`src/rtl/ascon_perm_engine.sv`:
```
// ---------------------------------------------------------------------------
// ascon_perm_engine
// Iterative Ascon permutation engine over a 320-bit state (five 64-bit words).
// The state is loaded and read back one word at a time while the engine is
// idle. A start request runs the last n rounds of the 12-round schedule
// (round constants 12-n .. 11), UNROLL rounds per clock.
//
// Optional build macro:
//   ASCON_PERM_FULL_STATE_EN - adds output state_o (320 bits, word 0 in the
//                              LSBs) mirroring the state register.
// ---------------------------------------------------------------------------
module ascon_perm_engine #(
  parameter int UNROLL = 1
) (
  input  logic         clk,
  input  logic         rst,
  input  logic         start_i,
  input  logic [3:0]   rounds_i,
  input  logic [2:0]   word_sel_i,
  input  logic [63:0]  data_i,
  input  logic         write_en_i,
  input  logic         xor_en_i,
  output logic [63:0]  data_o,
  output logic         ready_o,
  output logic         done_o,
  output logic         err_o
`ifdef ASCON_PERM_FULL_STATE_EN
  ,
  output logic [319:0] state_o
`endif
);

  // Only 1..4 rounds per cycle are supported by the unrolled datapath.
  if ((UNROLL < 1) || (UNROLL > 4)) begin : g_bad_unroll
    $error("ascon_perm_engine: UNROLL must be in the range 1..4");
  end

  localparam logic [3:0] UNROLL_W = 4'(UNROLL);

  typedef enum logic [0:0] {
    S_IDLE = 1'b0,
    S_PERM = 1'b1
  } fsm_e;

  // 64-bit rotate right by a constant amount.
  function automatic logic [63:0] ror64(input logic [63:0] x, input int unsigned sh);
    ror64 = (x >> sh) | (x << (64 - sh));
  endfunction

  // One full Ascon round: constant addition, bitsliced S-box, linear layer.
  function automatic logic [319:0] ascon_round(input logic [319:0] s, input logic [3:0] idx);
    logic [63:0] x0, x1, x2, x3, x4;
    logic [63:0] t0, t1, t2, t3, t4;
    x0 = s[63:0];
    x1 = s[127:64];
    x2 = s[191:128];
    x3 = s[255:192];
    x4 = s[319:256];
    // Round constant for round idx: high nibble 0xF-idx, low nibble idx.
    x2 = x2 ^ {56'd0, (4'hF - idx), idx};
    // Substitution layer, 64 parallel 5-bit S-boxes.
    x0 = x0 ^ x4;
    x4 = x4 ^ x3;
    x2 = x2 ^ x1;
    t0 = ~x0 & x1;
    t1 = ~x1 & x2;
    t2 = ~x2 & x3;
    t3 = ~x3 & x4;
    t4 = ~x4 & x0;
    x0 = x0 ^ t1;
    x1 = x1 ^ t2;
    x2 = x2 ^ t3;
    x3 = x3 ^ t4;
    x4 = x4 ^ t0;
    x1 = x1 ^ x0;
    x0 = x0 ^ x4;
    x3 = x3 ^ x2;
    x2 = ~x2;
    // Linear diffusion layer.
    x0 = x0 ^ ror64(x0, 19) ^ ror64(x0, 28);
    x1 = x1 ^ ror64(x1, 61) ^ ror64(x1, 39);
    x2 = x2 ^ ror64(x2, 1)  ^ ror64(x2, 6);
    x3 = x3 ^ ror64(x3, 10) ^ ror64(x3, 17);
    x4 = x4 ^ ror64(x4, 7)  ^ ror64(x4, 41);
    ascon_round = {x4, x3, x2, x1, x0};
  endfunction

  fsm_e              fsm_q, fsm_d;
  logic [4:0][63:0]  state_q, state_d;
  logic [3:0]        r_q, r_d;
  logic [3:0]        m_q, m_d;
  logic              done_q, done_d;
  logic              err_q, err_d;

  logic              rounds_ok_s;
  logic              last_s;
  logic [3:0]        k_s;
  logic [3:0]        en_s;
  logic [319:0]      st1_s, st2_s, st3_s, st4_s;
  logic [63:0]       wr_word_s;

  assign rounds_ok_s = (rounds_i != 4'd0) && (rounds_i <= 4'd12);
  assign last_s      = (m_q <= UNROLL_W);
  assign k_s         = (m_q < UNROLL_W) ? m_q : UNROLL_W;

  // Stage j is live only when j < min(UNROLL, m); later stages pass through.
  assign en_s[0] = (4'd0 < k_s);
  assign en_s[1] = (4'd1 < k_s);
  assign en_s[2] = (4'd2 < k_s);
  assign en_s[3] = (4'd3 < k_s);

  assign st1_s = en_s[0] ? ascon_round(state_q, r_q)         : state_q;
  assign st2_s = en_s[1] ? ascon_round(st1_s, r_q + 4'd1)    : st1_s;
  assign st3_s = en_s[2] ? ascon_round(st2_s, r_q + 4'd2)    : st2_s;
  assign st4_s = en_s[3] ? ascon_round(st3_s, r_q + 4'd3)    : st3_s;

  // data_o already holds word[word_sel_i] (or 0), which is the XOR operand.
  assign wr_word_s = xor_en_i ? (data_o ^ data_i) : data_i;

  // FSM state register.
  always_ff @(posedge clk or posedge rst) begin
    if (rst) begin
      fsm_q <= S_IDLE;
    end else begin
      fsm_q <= fsm_d;
    end
  end

  // FSM next-state: leave IDLE on a legal start, leave PERM on the last batch.
  always_comb begin
    fsm_d = fsm_q;
    case (fsm_q)
      S_IDLE: begin
        if (start_i && rounds_ok_s) begin
          fsm_d = S_PERM;
        end else begin
          fsm_d = S_IDLE;
        end
      end
      S_PERM: begin
        if (last_s) begin
          fsm_d = S_IDLE;
        end else begin
          fsm_d = S_PERM;
        end
      end
      default: begin
        fsm_d = S_IDLE;
      end
    endcase
  end

  // FSM outputs and datapath next-state: host writes/start in IDLE, rounds in PERM.
  always_comb begin
    state_d = state_q;
    r_d     = r_q;
    m_d     = m_q;
    done_d  = 1'b0;
    err_d   = 1'b0;
    case (fsm_q)
      S_IDLE: begin
        if (write_en_i) begin
          case (word_sel_i)
            3'd0:    state_d[0] = wr_word_s;
            3'd1:    state_d[1] = wr_word_s;
            3'd2:    state_d[2] = wr_word_s;
            3'd3:    state_d[3] = wr_word_s;
            3'd4:    state_d[4] = wr_word_s;
            default: state_d    = state_q;
          endcase
        end else begin
          state_d = state_q;
        end
        if (start_i) begin
          if (rounds_ok_s) begin
            r_d = 4'd12 - rounds_i;
            m_d = rounds_i;
          end else begin
            err_d = 1'b1;
          end
        end else begin
          r_d = r_q;
          m_d = m_q;
        end
      end
      S_PERM: begin
        state_d = st4_s;
        r_d     = r_q + k_s;
        m_d     = m_q - k_s;
        done_d  = last_s;
      end
      default: begin
        state_d = state_q;
      end
    endcase
  end

  // Moore output: ready while idle.
  always_comb begin
    if (fsm_q == S_IDLE) begin
      ready_o = 1'b1;
    end else begin
      ready_o = 1'b0;
    end
  end

  // Datapath registers and registered status pulses.
  always_ff @(posedge clk or posedge rst) begin
    if (rst) begin
      state_q <= '0;
      r_q     <= 4'd0;
      m_q     <= 4'd0;
      done_q  <= 1'b0;
      err_q   <= 1'b0;
    end else begin
      state_q <= state_d;
      r_q     <= r_d;
      m_q     <= m_d;
      done_q  <= done_d;
      err_q   <= err_d;
    end
  end

  // Word readback; indices beyond the state read as zero.
  always_comb begin
    case (word_sel_i)
      3'd0:    data_o = state_q[0];
      3'd1:    data_o = state_q[1];
      3'd2:    data_o = state_q[2];
      3'd3:    data_o = state_q[3];
      3'd4:    data_o = state_q[4];
      default: data_o = 64'd0;
    endcase
  end

  assign done_o = done_q;
  assign err_o  = err_q;

`ifdef ASCON_PERM_FULL_STATE_EN
  assign state_o = state_q;
`endif

endmodule

```
`config.mk`:
```
export PLATFORM = ihp-sg13g2
export DESIGN_NAME = ascon_perm_engine
export DESIGN_NICKNAME = d
export VERILOG_FILES = /design/src/rtl/ascon_perm_engine.sv
export SDC_FILE = /design/constraint.sdc
export NUM_CORES = 2
export LEC_CHECK = 0
export ABC_CLOCK_PERIOD_IN_PS = 7680
export BUFFER_PORTS_ARGS = -buffer_cell sg13g2_buf_4
export CAP_MARGIN = 10
export CORE_MARGIN = 20
export CORE_UTILIZATION = 47
export DETAILED_ROUTE_END_ITERATION = 7
export PLACE_DENSITY = 0.68
export SYNTH_ARGS = -nofsm -noshare
export SYNTH_HDL_FRONTEND = slang
export SYNTH_SLANG_ARGS = --single-unit
```
`constraint.sdc`:
```
create_clock -name clk -period 7.68 [get_ports clk]
set_input_delay 0.384 -clock clk [delete_from_list [all_inputs] [get_ports clk]]
set_output_delay 0.384 -clock clk [all_outputs]
set_load 0.01 [all_outputs]
```
==> metrics.md <==
| Metric | Value |
|---|---|
| Clock Skew | `0.008714 ns` |
| CP Data Arrival Time | `between 2 and 3 ns` |
| CP max stage delay | `between 0.3 and 0.4 ns` |
| Final hold vios | `0` |
| Chip Height | `between 300 and 400 um` |
| Hold Path Class | `in2reg` |
| PostCTS Resize Cnt | `0` |
| Hold Path End | `m_q[3]$_DFFE_PP0P_` |
| Status | `finished clean` |
| Share of layout cells above drive strength 1 | `5.625%` |
| MaxCap Viol Count | `0` |
| Critical path class | `in2out` |
| FF-to-FF End | `state_q[24]$_DFFE_PP0P_` |
| Die area | `approximately 160000 um^2` |
| Port Buffer Count | `142` |
| Synth area leaders | `dfrbpq_1, xnor2_1, xor2_1` |
| Antenna Violating Nets Remaining | `0` |
| Max Root-Sink Buffers | `3` |
| Clock tree sinks | `331` |
| Cell Area, Synth | `a little under 60000 um^2` |
| Vias post-DR | `roughly 32000` |
| Die X | `about 400 um` |
| Wire per inst | `48.34 um` |
| Req. time, crit path | `7.30 ns` |
| Vias/cell | `7.851` |
| Area of the core | `between 100000 and 150000 um^2` |
| GP Congestion | `approximately 0.67` |
| CP max-delay cell | `buf_1` |
| Worst r2r src | `fsm_q$_DFF_PP0_` |
| Syn Area/Cell | `between 10 and 15 um^2` |
| Area Overhead vs Synth | `2.880%` |
| Hold_sp | `rounds_i[3]` |
| Library cells used by synthesis | `30` |
| GRT overflow | `0` |
| Post-Syn Instances | `a little over 4000` |
| Synthesized Nets | `slightly above 4000` |
| Total track usage | `15.71%` |
| Final core occ | `48.86%` |
| H-tree depth | `3` |
| Initial antenna violation count | `0` |
| Register area share after synthesis | `27.42%` |
| HPWL after DPL | `approximately 160000 um` |
| Number of global-route vias before repair | `a little under 30000` |
| TritonCTS Buffers | `between 50 and 60` |
| Flops & latches, synth | `331` |
| Crit path from | `word_sel_i[2]` |
| Hold Path Cell Cnt | `3` |
| Synth area leader | `dfrbpq_1` |
| Unrepaired setup endpoints after global routing | `no` |
| Clk root buf | `buf_16` |
| Share of the synthesized area in the top cell type | `between 20% and 30%` |
| Filler cells | `approximately 7200` |
| Crit. End Element | `primary output` |
| Final setup viols | `0` |
| Worst path cell trace | `buf_4 > buf_1 > buf_1 > buf_1 > buf_1 > buf_1 > buf_1 > buf_1 > mux2_1 > a22oi_1 > o21ai_1 > buf_4` |
| Fmax | `roughly 330 MHz` |
| Hold buffers post-CTS | `0` |
| Post-synth top flop | `dfrbpq_1` |
| Worst setup SP type | `input pin` |
| Global-route wire length before repair | `264500 um` |
| Worst slew margin | `between 60 and 70%` |
| Critical Path Fanout Max | `8` |
| Flop2flop setup slack | `~5 ns` |
| Setup TNS | `0 ns` |
| Max-fanout violation count | `0` |
| Routed Wire Length | `just under 200000 um` |
| Slew @ Worst Pin | `around 0.9 ns` |
| Antenna Cells | `0` |
| DRT iter0 DRCs | `~3600` |
| Worst-case reg-to-reg path depth | `8` |
| Remaining DRCs | `0` |
| Crit path top cell by count | `buf_1` |
| Layout Nets | `just over 4000` |
| Drt pass-1 iters | `5` |
| FP Rows | `93` |
| Most frequent cells in the layout | `xnor2_1, o21ai_1, a22oi_1` |
| Clk pin slew, worst setup/hold paths | `0.02 ns` |
| Initial core utilization | `between 40% and 50%` |
| N_taps | `0` |
| Pins over their slew limit | `0` |
| Commonest non-fill, non-tap cell in the layout | `xnor2_1` |
| Largest net degree at the start of global routing | `9` |
| Worst skew pair latency | `roughly 0.30 ns` |
| Final period utilization | `about two fifths` |
| Top Ports | `between 100 and 150` |
| Final worst path period need | `3.050 ns` |
| Yosys warning total | `1` |
| CTS tree | `built` |
| Postcts setup bufs | `0` |
state kept, by name, indices dropped and copies added (netlist names):
name / count
state_q: 320
done_o: 1
m_q: 4
r_q: 4
err_o: 1
fsm_q: 1
layout make-up:
cell class | instances | area (um^2) | share of cell area [%]
Inverter | 48 | 266.7 | 0.4383
Timing Repair Buffer | 492 | 4601 | 7.562
Multi-Input combinational cell | 3089 | 37140 | 61.03
Sequential cell | 331 | 16220 | 26.65
Clock buffer | 58 | 2631 | 4.323
kinds of logic after synthesis:
logic type / Yosys count / synth area share [%]
xor+xnor: 1239 / 30.41
simple gates: 648 / 9.589
buf+inv: 620 / 9.800
compound gates: 1042 / 17.86
mux: 160 / 4.912
flops: 331 / 27.42
how the worst max path moves through the flow:
stage / cells past startpoint / to / slack (ns)
6_report: 12 / data_o[20] / 4.63
3_3_place_gp: 14 / state_q[212]$_DFFE_PP0P_ / 4.74
5_1_grt: 12 / data_o[20] / 4.54
4_1_cts: 12 / data_o[20] / 4.70
2_1_floorplan: 1 / done_o$_DFF_PP0_ / 1.51
3_5_place_dp: 14 / state_q[148]$_DFFE_PP0P_ / 4.68
routing by layer:
metal | vias up | GRT usage [%] | wire (um)
Metal1 | 13770 | - | -
Metal2 | 14990 | 33.84 | 76600
Metal3 | 2522 | 26.13 | 88600
Metal4 | 259 | 2.858 | 24540
Metal5 | - | 0.8682 | 4502
worst max-delay path: cells and delay by family:
family	cells	cell delay, ns
buffers and inverters	9	1.88
muxes	1	0.21
AOI/OAI and AO/OA	2	0.18
Yosys cell counts, types with 79 or more instances:
| master | count |
|---|---|
| a22oi_1 | 392 |
| mux2_1 | 159 |
| xor2_1 | 320 |
| and2_1 | 105 |
| o21ai_1 | 488 |
| buf_2 | 131 |
| dfrbpq_1 | 331 |
| buf_1 | 334 |
| nor2b_1 | 126 |
| nor3_1 | 114 |
| nand2_1 | 154 |
| buf_4 | 79 |
| xnor2_1 | 919 |
| a21oi_1 | 80 |
metrics by stage:
stage               worst slack (ns)  hold WS [ns]  std cells  cell area (um^2)
floorplan                      1.511        0.2661       4040             59150
global route                   4.539        0.2039       4018             60850
CTS                            4.697        0.2068       4018             60850
global placement               4.742        0.2924       3960             58220
detailed placement             4.681        0.3011       3960             58220
finish                         4.630        0.2674       4018             60850
Power is left out: the tool's default activity adds up to more than one toggle a clock period on the data nets, which glitch-free logic cannot reach.
